File: src/rtl/uart_rx.sv
// -----------------------------------------------------------------------------
// uart_rx
//
// 8N1 UART receiver with 16x oversampling and 2-of-3 majority bit decisions.
// The serial input is synchronised through two flops; everything else works
// on the synchronised copy. A free-running divider produces one tick every DIV
// system clocks, and a 4-bit sample counter splits each bit into 16 ticks.
// Samples taken at counts 7, 8 and 9 are voted to decide the bit value.
//
// Parameters
//   DIV        system clocks per 1/16 bit period (2..65535)
//
// Ports
//   clk        system clock, all logic on the rising edge
//   reset      synchronous, active-high reset
//   rx         asynchronous serial line, idles high, 8N1, LSB first
//   rx_ready   one-clock pulse: a new correctly framed byte is on rx_data
//   rx_data    last correctly framed byte, held until the next one
//   frame_err  one-clock pulse: stop bit sampled low, byte discarded
// -----------------------------------------------------------------------------
module uart_rx #(
    parameter int unsigned DIV = 27
) (
    input  logic       clk,
    input  logic       reset,
    input  logic       rx,
    output logic       rx_ready,
    output logic [7:0] rx_data,
    output logic       frame_err
);

    typedef enum logic [2:0] {
        StWaitHigh,
        StIdle,
        StStart,
        StData,
        StStop
    } state_e;

    localparam logic [15:0] TickMax = 16'(DIV - 1);

    // -------------------------------------------------------------------------
    // Input synchroniser. Both flops reset high so a reset never looks like a
    // start edge.
    // -------------------------------------------------------------------------
    logic rx_meta_q;
    logic rxs_q;

    always_ff @(posedge clk) begin
        if (reset) begin
            rx_meta_q <= 1'b1;
            rxs_q     <= 1'b1;
        end else begin
            rx_meta_q <= rx;
            rxs_q     <= rx_meta_q;
        end
    end

    // -------------------------------------------------------------------------
    // State and datapath registers
    // -------------------------------------------------------------------------
    state_e      state_q,     state_d;
    logic [15:0] tick_cnt_q,  tick_cnt_d;
    logic [3:0]  s_q,         s_d;
    logic [1:0]  samp_q,      samp_d;
    logic [2:0]  bit_idx_q,   bit_idx_d;
    logic [7:0]  shift_q,     shift_d;
    logic [7:0]  rx_data_q,   rx_data_d;
    logic        rx_ready_q,  rx_ready_d;
    logic        frame_err_q, frame_err_d;

    logic tick;
    logic in_frame;
    logic sample_point;
    logic bit_end;
    logic maj;

    assign tick     = (tick_cnt_q == TickMax);
    assign in_frame = (state_q == StStart) || (state_q == StData) || (state_q == StStop);

    // The vote is only meaningful on the s=9 tick: samp_q then holds the s=7
    // and s=8 samples and rxs_q is the s=9 sample.
    assign sample_point = tick && (s_q == 4'd9);
    assign bit_end      = tick && (s_q == 4'd15);
    assign maj          = (samp_q[0] & samp_q[1]) | (samp_q[0] & rxs_q) | (samp_q[1] & rxs_q);

    always_comb begin
        state_d     = state_q;
        tick_cnt_d  = tick ? 16'd0 : tick_cnt_q + 16'd1;
        s_d         = s_q;
        samp_d      = samp_q;
        bit_idx_d   = bit_idx_q;
        shift_d     = shift_q;
        rx_data_d   = rx_data_q;
        rx_ready_d  = 1'b0;
        frame_err_d = 1'b0;

        if (in_frame && tick) begin
            s_d = s_q + 4'd1;
            if (s_q == 4'd7) begin
                samp_d[0] = rxs_q;
            end
            if (s_q == 4'd8) begin
                samp_d[1] = rxs_q;
            end
        end

        unique case (state_q)
            StWaitHigh: begin
                if (rxs_q) begin
                    state_d = StIdle;
                end
            end

            StIdle: begin
                // Align the bit grid to the falling edge of the start bit.
                if (!rxs_q) begin
                    state_d    = StStart;
                    s_d        = 4'd0;
                    tick_cnt_d = 16'd0;
                end
            end

            StStart: begin
                if (sample_point && maj) begin
                    // Too short to be a start bit: treat as line noise.
                    state_d = StIdle;
                end else if (bit_end) begin
                    state_d   = StData;
                    bit_idx_d = 3'd0;
                end
            end

            StData: begin
                if (sample_point) begin
                    shift_d = {maj, shift_q[7:1]};
                end
                if (bit_end) begin
                    bit_idx_d = bit_idx_q + 3'd1;
                    if (bit_idx_q == 3'd7) begin
                        state_d = StStop;
                    end
                end
            end

            StStop: begin
                // Decide mid stop bit so a start bit that follows immediately
                // is caught on its own falling edge.
                if (sample_point) begin
                    if (maj) begin
                        rx_data_d  = shift_q;
                        rx_ready_d = 1'b1;
                        state_d    = StIdle;
                    end else begin
                        // Break or bad framing: wait for the line to return high.
                        frame_err_d = 1'b1;
                        state_d     = StWaitHigh;
                    end
                end
            end

            default: begin
                state_d = StWaitHigh;
            end
        endcase
    end

    always_ff @(posedge clk) begin
        if (reset) begin
            state_q     <= StWaitHigh;
            tick_cnt_q  <= 16'd0;
            s_q         <= 4'd0;
            samp_q      <= 2'b00;
            bit_idx_q   <= 3'd0;
            shift_q     <= 8'h00;
            rx_data_q   <= 8'h00;
            rx_ready_q  <= 1'b0;
            frame_err_q <= 1'b0;
        end else begin
            state_q     <= state_d;
            tick_cnt_q  <= tick_cnt_d;
            s_q         <= s_d;
            samp_q      <= samp_d;
            bit_idx_q   <= bit_idx_d;
            shift_q     <= shift_d;
            rx_data_q   <= rx_data_d;
            rx_ready_q  <= rx_ready_d;
            frame_err_q <= frame_err_d;
        end
    end

    assign rx_ready  = rx_ready_q;
    assign rx_data   = rx_data_q;
    assign frame_err = frame_err_q;

`ifndef SYNTHESIS
    // The two status pulses are mutually exclusive and single-cycle.
    a_no_ready_and_err : assert property (@(posedge clk) !(rx_ready && frame_err));
    a_ready_one_clk    : assert property (@(posedge clk) disable iff (reset)
                                          rx_ready |=> !rx_ready);
    a_err_one_clk      : assert property (@(posedge clk) disable iff (reset)
                                          frame_err |=> !frame_err);
`endif

endmodule

File: config.mk
export PLATFORM = asap7
export DESIGN_NAME = uart_rx
export DESIGN_NICKNAME = d
export VERILOG_FILES = /design/src/rtl/uart_rx.sv
export SDC_FILE = /design/constraint.sdc
export NUM_CORES = 1
export LEC_CHECK = 0
export ABC_AREA = 1
export BUFFER_PORTS_ARGS = -buffer_cell BUFx4_ASAP7_75t_R
export CAP_MARGIN = 20
export CORE_ASPECT_RATIO = 0.6
export CORE_UTILIZATION = 55
export CORNER = TC
export CTS_CLUSTER_SIZE = 24
export DETAILED_ROUTE_END_ITERATION = 10
export PLACE_DENSITY_LB_ADDON = 0.15
export SYNTH_ARGS = -nofsm -noshare
export SYNTH_HDL_FRONTEND = slang
export SYNTH_SLANG_ARGS = --single-unit
File: constraint.sdc
# times in ps, capacitances in fF
create_clock -name clk -period 469 [get_ports clk]
set_input_delay 46.9 -clock clk [delete_from_list [all_inputs] [get_ports clk]]
set_output_delay 46.9 -clock clk [all_outputs]
set_load 5 [all_outputs]
Word-level counts from Yosys, hierarchy flattened
Index checks and enable logic that the tools add are counted.
{ "op_classes": {"eq_ne": 18, "n_mux": 21, "n_reduce_logical": 15, "bitwise": 7, "n_addsub": 3} }
{ "ops": {"columns": ["op", "count"], "rows": [
  ["16-bit two-way mux", 3],
  ["3-bit two-way mux", 10],
  ["16-bit by 1-bit adder with 16-bit output (second input constant)", 1],
  ["16-bit by 5-bit equality test with 1-bit output (second input constant)", 1],
  ["3-bit case mux with 5 select lines", 1],
  ["4-bit equality test (second input constant)", 3],
  ["4-bit two-way mux", 3],
  ["2-bit != test (second input constant)", 6],
  ["3-bit by 2-bit equality test with 1-bit output (second input constant)", 2],
  ["3-bit equality test (second input constant)", 2],
  ["3-bit case mux with 2 select lines", 1],
  ["2-bit AND reduction", 3],
  ["6-bit AND reduction", 1],
  ["4-bit by 1-bit adder with 4-bit output (second input constant)", 1],
  ["4-bit by 3-bit equality test with 1-bit output (second input constant)", 1],
  ["1-bit logical AND", 4],
  ["4-bit AND reduction", 1],
  ["3-bit by 1-bit adder with 3-bit output (second input constant)", 1],
  ["1-bit bitwise AND", 3],
  ["3-bit by 1-bit equality test with 1-bit output (second input constant)", 1],
  ["3-bit logical NOT", 1],
  ["1-bit two-way mux", 3],
  ["3-bit by 2-bit != test with 1-bit output (second input constant)", 1],
  ["3-bit AND reduction", 1],
  ["6 further kinds", 9]
]} }
{ "word_totals": {"out_inout_bits": 10, "register_bits": 48} }

Logic depth before layout (Yosys ltp)
Gate-level depths: netlist of the first run.
{ "logic_depth": {"word_depth": 7, "depth_mapped": 10, "depth_no_buf": 10} }

Worst setup path before layout of the first run
OpenSTA, ideal clock, no wires.
{ "synth_timing": {"path_kind": "register -> register", "from": "register tick_cnt_q[9]", "to": "register samp_q[0]", "required_ps": 448.6, "path_stages_with_launch": 10, "period_less_slack_ps": 259.7, "arrival_ps": 239.2, "path_slack_ps": 209.3, "path_cell_list": "DFFHQNx1 -> AND2x2 -> NAND2x2 -> NOR2x2 -> NAND2x2 -> NOR2x2 -> AND2x4 -> NAND2x2 -> OAI21x1 -> NOR2x2"} }
{ "synth_between": {"elab_chain_len": 3} }
{ "synth_rtl": {"columns": ["element", "line_no", "source"], "rows": [
  ["start, declared", "63", "logic [15:0] tick_cnt_q, tick_cnt_d;"],
  ["start signal, assigned", "181", "tick_cnt_q <= tick_cnt_d;"],
  ["16-bit by 5-bit equality test with 1-bit output", "78", "assign tick = (tick_cnt_q == TickMax);"],
  ["1-bit logical AND", "98", "if (in_frame && tick) begin"],
  ["2-bit AND reduction (no line)", null, null],
  ["end signal, assigned", "183", "samp_q <= samp_d;"],
  ["end, declared", "65", "logic [1:0] samp_q, samp_d;"]
]} }
Every way passes these cells.
A chain may end at the register's enable or synchronous reset.

Worst setup path after layout of the first run
{ "layout_timing": {"from": "register tick_cnt_q[9]", "to": "register tick_cnt_q[10]"} }
{ "layout_between": {"elab_chain_len": 4, "word_cells_on_any_way": 5} }
{ "layout_rtl": {"columns": ["element", "line_no", "source"], "rows": [
  ["16-bit by 1-bit adder with 16-bit output / 16-bit by 5-bit equality test with 1-bit output (equally long branches)", "89, 78", null],
  ["16-bit two-way mux *", "89", "tick_cnt_d = tick ? 16'd0 : tick_cnt_q + 16'd1;"],
  ["16-bit two-way mux", "117", "if (!rxs_q) begin"],
  ["16-bit two-way mux *", "108", "unique case (state_q)"]
]} }
Mark *: on every way between the ends. The rest lies on a longest branch, timed or not.

==> impl_metrics.json, run 1 <==
{
  "outcome": "finished clean",
  "slowest_delay_ps": 77,
  "critical_path.cell_chain": "AND2x2 > NAND2x2 > NOR2x2 > NAND2x2 > AND2x4 > INVx2 > AO21x1 > AOI21x1",
  "grt_use_total_pct": 6.737,
  "drive_above_1_share_pct": 23.79,
  "rsz0062_at_grt": "false",
  "num_vias": 2260,
  "ys.flop_type": "DFFHQNx1",
  "wl_per_cell_um": 1.457,
  "drt_first_pass_iters": 3,
  "dp_slack_ps": 192.5,
  "final_max_slew_viol_count": 0,
  "syn_nets": 297,
  "cts_resized": 0,
  "finalInstanceArea_um2": 39.61,
  "yosysSeqAreaShare_pct": 38.20,
  "final_cell_mix": "DFFHQNx1, INVx1, NAND2x1",
  "io_buffers": 12,
  "avgSynthCellArea_um2": 0.1246,
  "fin_crit_sh_pct": 59.71,
  "crit_path_frequent_cell": "NAND2x2",
  "synthesis.area_um2": 36.64,
  "gp_congestion": 0.5099,
  "finalClockSkew_ps": 7.303,
  "ys_seq_elements": 48,
  "max_freq_mhz": 3571,
  "clock-sinks": 48,
  "period_minus_slack_ps": 280.1,
  "htree_levels": 2,
  "setup_viol": 0,
  "die_y_um": 8.322,
  "drv_cap": 0,
  "tightest_slew_ps": 59.85,
  "synth_top_area_cell": "DFFHQNx1",
  "synth_warnings": 1,
  "cts_buffers": 5,
  "cts_hold_buf": 0,
  "yosys.cell_types.count": 28,
  "hold_class": "input pin to flop",
  "required_ps": 516,
  "viasPerCell": 6.331,
  "finalSetupTns_ps": 0,
  "initial_core_util_pct": 56.32,
  "synth_area_leaders": "DFFHQNx1, AOI21x1, NAND2x1",
  "path_class": "flop to flop",
  "num_antenna_cells": 0,
  "clk_pin_slew_ps": 45,
  "leakage_uw": 0.03574,
  "grt_pass1_vias": 2078,
  "grt_pass1_wl_um": 901,
  "drc": 0,
  "grt_max_degree": 23,
  "crit_slowest_cell": "DFFHQNx1",
  "dpl_cell_area_um2": 38.94,
  "irDropWorstVdd_v": 0.003136,
  "overflow": 0,
  "crit_path_end_kind": "flop",
  "slew-limit-headroom_pct": 81.30,
  "cts-root-buf": "BUFx2",
  "holdWs_ps": 12.06,
  "final_common_cell": "DFFHQNx1",
  "tritoncts": "done",
  "core_region_area_um2": 65.06,
  "cp-start-kind": "flop",
  "ios": 13,
  "setup_slack_ps": 188.9,
  "crit_arrival_ps": 327,
  "yosysTopAreaCellShare_pct": 38.20,
  "die_area_um2": 104.3,
  "fillerInstances": 351,
  "drtIter0Drc": 43,
  "clock_path_buffers": 2,
  "die_w_um": 12.54,
  "cp_max_fo": 13,
  "async_flop_share_pct": 0,
  "area_growth_pct": 8.117,
  "hold_violations": 0,
  "clk_latency_ps": 58,
  "num_rows": 23,
  "hpwlAfterDp_um": 416.5,
  "r2r_slack_ps": 189,
  "routed_wirelength_um": 520,
  "finalNetCount": 313,
  "ant_nets": 0,
  "power.density_nw_per_um2": 6303,
  "cts_setup_buffers": 0,
  "synth_cells": 294
}
## cells in the mapped netlist, types with 2 or more instances
library cell,number
NAND3x1,5
XOR2x2,3
AND3x2,2
AND3x1,16
NAND2x2,6
NOR3x1,3
DFFHQNx1,48
OAI21x1,8
INVx2,8
BUFx2,2
NAND2x1,31
AO21x1,25
AND2x4,4
NOR2x1,26
NOR2x2,7
AND2x2,17
AOI21x1,26
OA21x2,4
AND4x1,3
INVx1,41
OR3x1,2
## critical path, delay by kind of cell, from the launching register on
family,cells,cell delay (ps)
flip-flops,1,77
AND/OR/NAND/NOR,5,131
buffers and inverters,1,18
AO/OA/AOI/OAI,2,39
## layer usage
layer / track usage, % / routed length, µm
M7: 0 / 0
M6: 0 / 0
M5: 1.902 / 9
M4: 2.163 / 42
M3: 11.46 / 216
M2: 17.57 / 251
## per-stage QoR
stage	total power (µW)	instances	utilization (%)
final	249.7	357	60.89
after global routing	257.2	357	60.89
after CTS	250.9	357	60.89
after detailed placement	196.8	349	59.86
after floorplan	191.8	294	-
after global placement	196.8	349	59.86
## kinds of logic (layout without fill, tap and decap cells)
group,Yosys count,count (layout),synth area share [%]
and+or+nand+nor,125,125,34.50
buffers and inverters,52,69,6.884
adders and majority gates,1,1,0.3581
xor gates and xnor gates,3,3,1.313
AOI/OAI and AO/OA,65,65,18.74
DFF,48,48,38.20
## sequential cells by signal, indices dropped and copies added (netlist names)
register and count:
rx_data 8, rx_ready 1, bit_idx_q 3, rx_meta_q 1, shift_q 8, state_q 3
s_q 4, samp_q 2, tick_cnt_q 16, frame_err 1, rxs_q 1
## report_power, final
part	internal (µW)	leakage, µW	switching (µW)
combinational	22.0	0.0245	38.0
clock	19.5	0.000691	39.1
sequential	126	0.0105	5.01
## area by class of cell
class / instances / area, µm² / area share [%]
multi-input cells: 194 / 20.12 / 50.79
flip-flops and latches: 48 / 14.00 / 35.33
inverters: 49 / 2.260 / 5.705
well taps: 46 / 1.341 / 3.386
repair buffers: 12 / 1.225 / 3.092
clock buffers: 7 / 0.5978 / 1.509
clock inverters: 1 / 0.07290 / 0.1840
## path summary, 6_finish.rpt
path	startpoint	end	cells past startpoint
setup / recovery	tick_cnt_q[9]	tick_cnt_q[10]	8
hold / removal	rx	rx_meta_q	2
setup reg to reg	tick_cnt_q[9]	tick_cnt_q[10]	8
hold reg to reg	rx_meta_q	rxs_q	1
Note: power is estimated with default switching activity, not from simulation.
==> inputs of run 2 (changes only) <==
==> constraint.sdc (replaced) <==
# times in ps, capacitances in fF
create_clock -name clk -period 255 [get_ports clk]
set_input_delay 25.5 -clock clk [delete_from_list [all_inputs] [get_ports clk]]
set_output_delay 25.5 -clock clk [all_outputs]
set_load 5 [all_outputs]
==> run 2 against run 1 <==
Effect of this change: the flow now finishes with violations (setup timing); clock skew is 0.77 ps lower; critical endpoint is now state_q[0]; die area did not move; final cell count up 13%; critical path depth up 1; combinational power up 130%; sequential cell count unchanged; sequential share of layout area decreased by 4.0 points; clock power grew 150%; first-iteration DRC count decreased by 23%; wire length up 15%; global-route usage grew 0.82 points; highest routed layer unchanged; count of clock-buffer cells in the layout down 1.
==> impl_metrics.json, run 2 (same netlist as run 1, synthesis figures left out) <==
{
  "io_buffers": 12,
  "largest_reg_flops": 16,
  "area_growth_pct": 21.73,
  "die_y_um": 8.322,
  "dp_slack_ps": -7.393,
  "clock-sinks": 48,
  "final_util_pct": 68.56,
  "leakage_uw": 0.04564,
  "stdcell_count": 402,
  "reg2reg_to": "state_q[0]",
  "ios": 13,
  "grt_pass1_wl_um": 1015,
  "wl_per_cell_um": 1.488,
  "p_switching_uw": 166.9,
  "cts_buffers": 5,
  "htree_levels": 2,
  "r2r_slack_ps": -10,
  "initial_core_util_pct": 56.32,
  "clock_path_buffers": 2,
  "clk_latency_ps": 59,
  "num_vias": 2460,
  "hpwlAfterDp_um": 473.5,
  "setup_viol": 24,
  "holdPathStages": 3,
  "final_max_slew_viol_count": 0,
  "hold_violations": 0,
  "min_to": "rx_meta_q",
  "r2r-start": "tick_cnt_q[4]",
  "largest_register": "tick_cnt_q",
  "min_from": "rx",
  "cts-root-buf": "BUFx2",
  "num_antenna_cells": 0,
  "finalNetCount": 358,
  "setup_slack_ps": -9.671,
  "required_ps": 298,
  "crit_path_end_kind": "flop",
  "tightest_slew_ps": 59.25,
  "power_uw": 517.5,
  "p_int_uw": 350.5,
  "max_freq_mhz": 3778,
  "fin_crit_sh_pct": 103.8,
  "grt_pass1_vias": 2304,
  "drt_first_pass_iters": 2,
  "swShare_pct": 32.26,
  "viasPerCell": 6.119,
  "grt_use_total_pct": 7.555,
  "cp-start-kind": "flop",
  "final_common_cell": "DFFHQNx1",
  "clk_pin_slew_ps": 49,
  "cp_max_fo": 6,
  "crit_arrival_ps": 307,
  "drive_above_1_share_pct": 35.39,
  "slew-limit-headroom_pct": 81.48,
  "drtIter0Drc": 33,
  "reg2reg_depth": 9,
  "num_rows": 23,
  "dp.cells": 386,
  "finalClockSkew_ps": 6.534,
  "rsz0062_at_grt": "true",
  "combPwrFrac_pct": 26.0,
  "ant_nets": 0,
  "outcome": "finished with violations",
  "drc": 0,
  "overflow": 0,
  "path_class": "flop to flop",
  "clockPowerShare_pct": 27.8,
  "tritoncts": "done",
  "seq_power_share_pct": 46.2,
  "die_w_um": 12.54,
  "final_cell_mix": "DFFHQNx1, BUFx3, INVx1",
  "grt_max_degree": 22,
  "routed_wirelength_um": 598,
  "period_minus_slack_ps": 264.7,
  "irDropWorstVdd_v": 0.005527,
  "power.density_nw_per_um2": 11600,
  "die_area_um2": 104.3,
  "drv_cap": 0,
  "core_region_area_um2": 65.06,
  "gp_congestion": 0.5220,
  "failed_checks": "setup timing",
  "hold_class": "input pin to flop"
}
[run 2: how the worst max path moves through the flow]
stage	startpoint	end	cells past startpoint
2_1_floorplan	tick_cnt_q[9]	samp_q[0]	9
3_3_place_gp	tick_cnt_q[4]	rx_data[0]	8
3_5_place_dp	tick_cnt_q[4]	rx_data[4]	8
4_1_cts	tick_cnt_q[5]	rx_data[4]	9
5_1_grt	tick_cnt_q[5]	state_q[0]	10
6_report	tick_cnt_q[4]	state_q[0]	9
[run 2: layout make-up]
cell class                 count  area, µm²
fill                         353      20.46
clock buffer                   6     0.8019
tap                           46      1.341
timing repair buffer          57      5.322
multi-input combinational    194      20.65
sequential                    48      14.00
inverter                      49      2.304
clock inverter                 2     0.1895
[run 2: metrics by stage]
step	area, µm²	TNS (ps)	hold slack [ps]
floorplan	36.64	-32.86	35.62
global placement	42.24	-0.7696	46.17
detailed placement	42.24	-52.60	46.80
CTS	43.70	-95.26	3.793
global route	44.60	-322.5	0.8191
finish	44.60	-83.57	4.244
[run 2: per-layer routing]
layer / vias up / routed length (µm) / track usage [%]
M6: 0 / 0 / 0
M3: 94 / 252 / 12.44
M1: 1058 / - / -
M7: - / 0 / 0
M5: 0 / 7 / 1.778
M2: 1300 / 293 / 20.36
M4: 8 / 44 / 2.517
[run 2: repair_timing]
item / 4_1_cts / 5_1_grt
pin swaps: 18 / 18
endpoints found under the hold margin: 1 / 0
resized for setup: 3 / 10
hold buffers: 1 / 0
gates cloned: 0 / 0
endpoints found under the setup margin: 28 / 39
setup buffers: 3 / 4
[run 2: power by group through the flow]
stage	Combinational, µW	Sequential, µW	Clock, µW
4_1_cts	130	239	144
3_3_place_gp	127	250	0
3_5_place_dp	128	250	0
6_report	135	239	144
5_1_grt	139	240	151
2_1_floorplan	102	250	0
[run 2: critical path, stage by stage (launching register included)]
cell      delay [ps]
DFFHQNx1          67
NOR2x1            25
NAND2x2           18
NOR2x2            16
NAND2x2           28
BUFx3             26
OAI21x1           13
AOI21x1           22
OAI21x1           15
AOI21x1           13
==> inputs of run 3 (changes only) <==
--- a/config.mk
+++ b/config.mk
@@ -5,11 +5,10 @@
 export SDC_FILE = /design/constraint.sdc
 export NUM_CORES = 1
 export LEC_CHECK = 0
-export ABC_AREA = 1
 export BUFFER_PORTS_ARGS = -buffer_cell BUFx4_ASAP7_75t_R
 export CAP_MARGIN = 20
 export CORE_ASPECT_RATIO = 0.6
-export CORE_UTILIZATION = 55
+export CORE_UTILIZATION = 54
 export CORNER = TC
 export CTS_CLUSTER_SIZE = 24
 export DETAILED_ROUTE_END_ITERATION = 10
==> run 3 against run 2 <==
Effect of this change: the run still ends with setup timing unresolved; die area is 8.0% lower; clock skew shrank 1.3 ps; first-iteration DRC count rose by 18%; global-route usage about the same; via count increased by 0.37%; largest power group unchanged; count of clock-buffer cells in the layout grew 1; power is 13% lower; largest cell class unchanged; sequential cell count is the same; register-to-register slack lost 43 ps; synthesized cell count shrank 14%; combinational power is 14% lower; design area decreased by 6.9%.
==> impl_metrics.json, run 3 <==
{
  "yosysTopAreaCellShare_pct": 43.20,
  "wl_per_cell_um": 1.678,
  "path_buf_inv": 0,
  "viasPerCell": 6.746,
  "clk_pin_slew_ps": 40,
  "ys.flop_type": "DFFHQNx1",
  "gp_congestion": 0.5570,
  "final_common_cell": "BUFx3",
  "crit_path_frequent_cell": "OR5x1",
  "period_minus_slack_ps": 307.2,
  "synth_xor_xnor_area_share_pct": 2.475,
  "final_cell_mix": "BUFx3, DFFHQNx1, INVx1",
  "synth_compound_area_share_pct": 15.26,
  "path_class": "flop to flop",
  "outcome": "finished with violations",
  "drive_above_1_share_pct": 44.14,
  "required_ps": 300,
  "num_vias": 2469,
  "crit_slowest_cell": "DFFHQNx1",
  "crit_path_end_kind": "flop",
  "grt_pass1_vias": 2115,
  "clock-sinks": 48,
  "finalClockSkew_ps": 5.218,
  "fin_crit_sh_pct": 120.5,
  "area_growth_pct": 28.13,
  "slowest_delay_ps": 59,
  "fillerInstances": 277,
  "cts-root-buf": "BUFx2",
  "synth_cells": 253,
  "yosys.cell_types.count": 24,
  "ant_nets": 0,
  "cp_max_fo": 2,
  "drtIter0Drc": 39,
  "critical-path-top-delay-family": "simple AND/OR/NAND/NOR gates",
  "drv_cap": 0,
  "yosysSeqAreaShare_pct": 43.20,
  "wl_m3_um": 240,
  "synth_comb_area_leader": "simple AND/OR/NAND/NOR gates",
  "synthesis.area_um2": 32.40,
  "tightest_slew_ps": 130.8,
  "avgSynthCellArea_um2": 0.1281,
  "ios": 13,
  "wl_m4_um": 80,
  "hpwlAfterDp_um": 440.9,
  "crit_arrival_ps": 352,
  "wl_m2_um": 282,
  "drc": 0,
  "yosysMostFrequentCell": "DFFHQNx1",
  "htree_levels": 2,
  "slew-limit-headroom_pct": 59.11,
  "grt_use_total_pct": 7.581,
  "die_y_um": 7.999,
  "leakage_uw": 0.04688,
  "hold_class": "input pin to flop",
  "synth_warnings": 1,
  "dp_slack_ps": -61.44,
  "routed_wirelength_um": 614,
  "ys_seq_elements": 48,
  "setup_slack_ps": -52.17,
  "max_freq_mhz": 3255,
  "initial_core_util_pct": 57.51,
  "clock_path_buffers": 2,
  "finalSetupTns_ps": -1161,
  "largest_reg_flops": 16,
  "ys_top_cells_by_count": "DFFHQNx1, INVx1, NAND2x1",
  "cts_buffers": 5,
  "async_flop_share_pct": 0,
  "core_region_area_um2": 56.34,
  "rsz0062_at_grt": "true",
  "synth_area_leaders": "DFFHQNx1, NAND2x1, OA211x2",
  "drt_first_pass_iters": 5,
  "overflow": 0,
  "num_rows": 21,
  "io_buffers": 12,
  "finalNetCount": 327,
  "tritoncts": "done",
  "yosys.area_share.simple_pct": 32.27,
  "failed_checks": "setup timing",
  "final_max_slew_viol_count": 0,
  "hold_violations": 0,
  "setup_viol": 36,
  "largest_register": "tick_cnt_q",
  "syn_nets": 256,
  "power.density_nw_per_um2": 10900,
  "grt_pass1_wl_um": 955,
  "die_area_um2": 95.98,
  "grt_max_degree": 24,
  "cp-start-kind": "flop",
  "synth_top_area_cell": "DFFHQNx1",
  "die_w_um": 12.00,
  "clk_latency_ps": 56,
  "irDropWorstVdd_v": 0.007505,
  "synth_fa_ha_area_share_pct": 0,
  "num_antenna_cells": 0,
  "critical_path.cell_chain": "OR5x1 > OR5x1 > OR5x1 > OR3x1 > XOR2x2 > AND2x2"
}
[run 3: cell types whose count changed in the layout (fill, tap and decap cells not counted), moves of 8 or more]
cell	previous run	this run
AOI21x1	26	4
AO21x1	25	5
OA211x2	0	20
NOR2x1	25	7
BUFx3	41	50
OR3x1	2	11
INVx1	39	31
[run 3: layer usage]
layer / GRT usage, % / part of all wire (%) / up-vias
M4: 2.839 / 13 / 11
M2: 21.72 / 46 / 1278
M6: 0 / 0 / 0
M3: 10.99 / 39 / 167
M7: 0 / 0 / -
M5: 2.194 / 1.6 / 0
M1: - / - / 1013
[run 3: worst paths after layout]
| check | cells after the start | startpoint | to | slack [ps] |
|---|---|---|---|---|
| setup / recovery | 6 | tick_cnt_q[4] | tick_cnt_q[15] | -52 |
| hold / removal | 3 | rx | rx_meta_q | 10 |
| setup reg to reg | 6 | tick_cnt_q[4] | tick_cnt_q[15] | -52 |
| hold reg to reg | 1 | rx_meta_q | rxs_q | 48 |
[run 3: cells by family after synthesis]
kind of cell,count (synthesis)
buffers and inverters,43
flip-flops,48
AO/OA/AOI/OAI,43
XOR/XNOR,5
AND/OR/NAND/NOR,114
[run 3: timing repair]
action,4_1_cts,5_1_grt
setup buffers,8,6
setup endpoints to repair,41,36
resized for setup,10,10
hold buffers,2,1
pin swaps,30,15
cloned,1,1
endpoints found under the hold margin,4,3
[run 3: stage by stage]
step / power, µW / instances / util (%) / cell area [µm²] / hold slack, ps
final: 452.5 / 366 / 73.68 / 41.51 / 9.545
after global routing: 465.0 / 366 / 73.68 / 41.51 / 4.111
after CTS: 449.7 / 359 / 71.69 / 40.39 / 0.3935
after detailed placement: 353.6 / 341 / 68.32 / 38.49 / 46.05
after global placement: 353.4 / 341 / 68.32 / 38.49 / 47.92
after floorplan: 327.6 / 253 / - / 32.86 / 35.62
[run 3: worst reg2reg max path: stages, from the launching register on]
cell	delay (ps)
DFFHQNx1	59
OR5x1	54
OR5x1	51
OR5x1	45
OR3x1	35
XOR2x2	35
AND2x2	19
[run 3: layout make-up]
cell class / instances / area [µm²] / share of cell area [%]
multi-input combinational: 162 / 17.16 / 41.34
sequential: 48 / 14.00 / 33.72
timing repair buffer: 74 / 7.057 / 17.00
inverter: 33 / 1.473 / 3.548
tap: 42 / 1.225 / 2.950
clock buffer: 7 / 0.5978 / 1.440
[run 3: power breakdown]
part           total, µW  internal [µW]  switching (µW)  leakage (µW)
Sequential           237            232            4.61        0.0105
Combinational        116           56.3            59.7        0.0357
Clock               99.8           34.3            65.5      0.000614
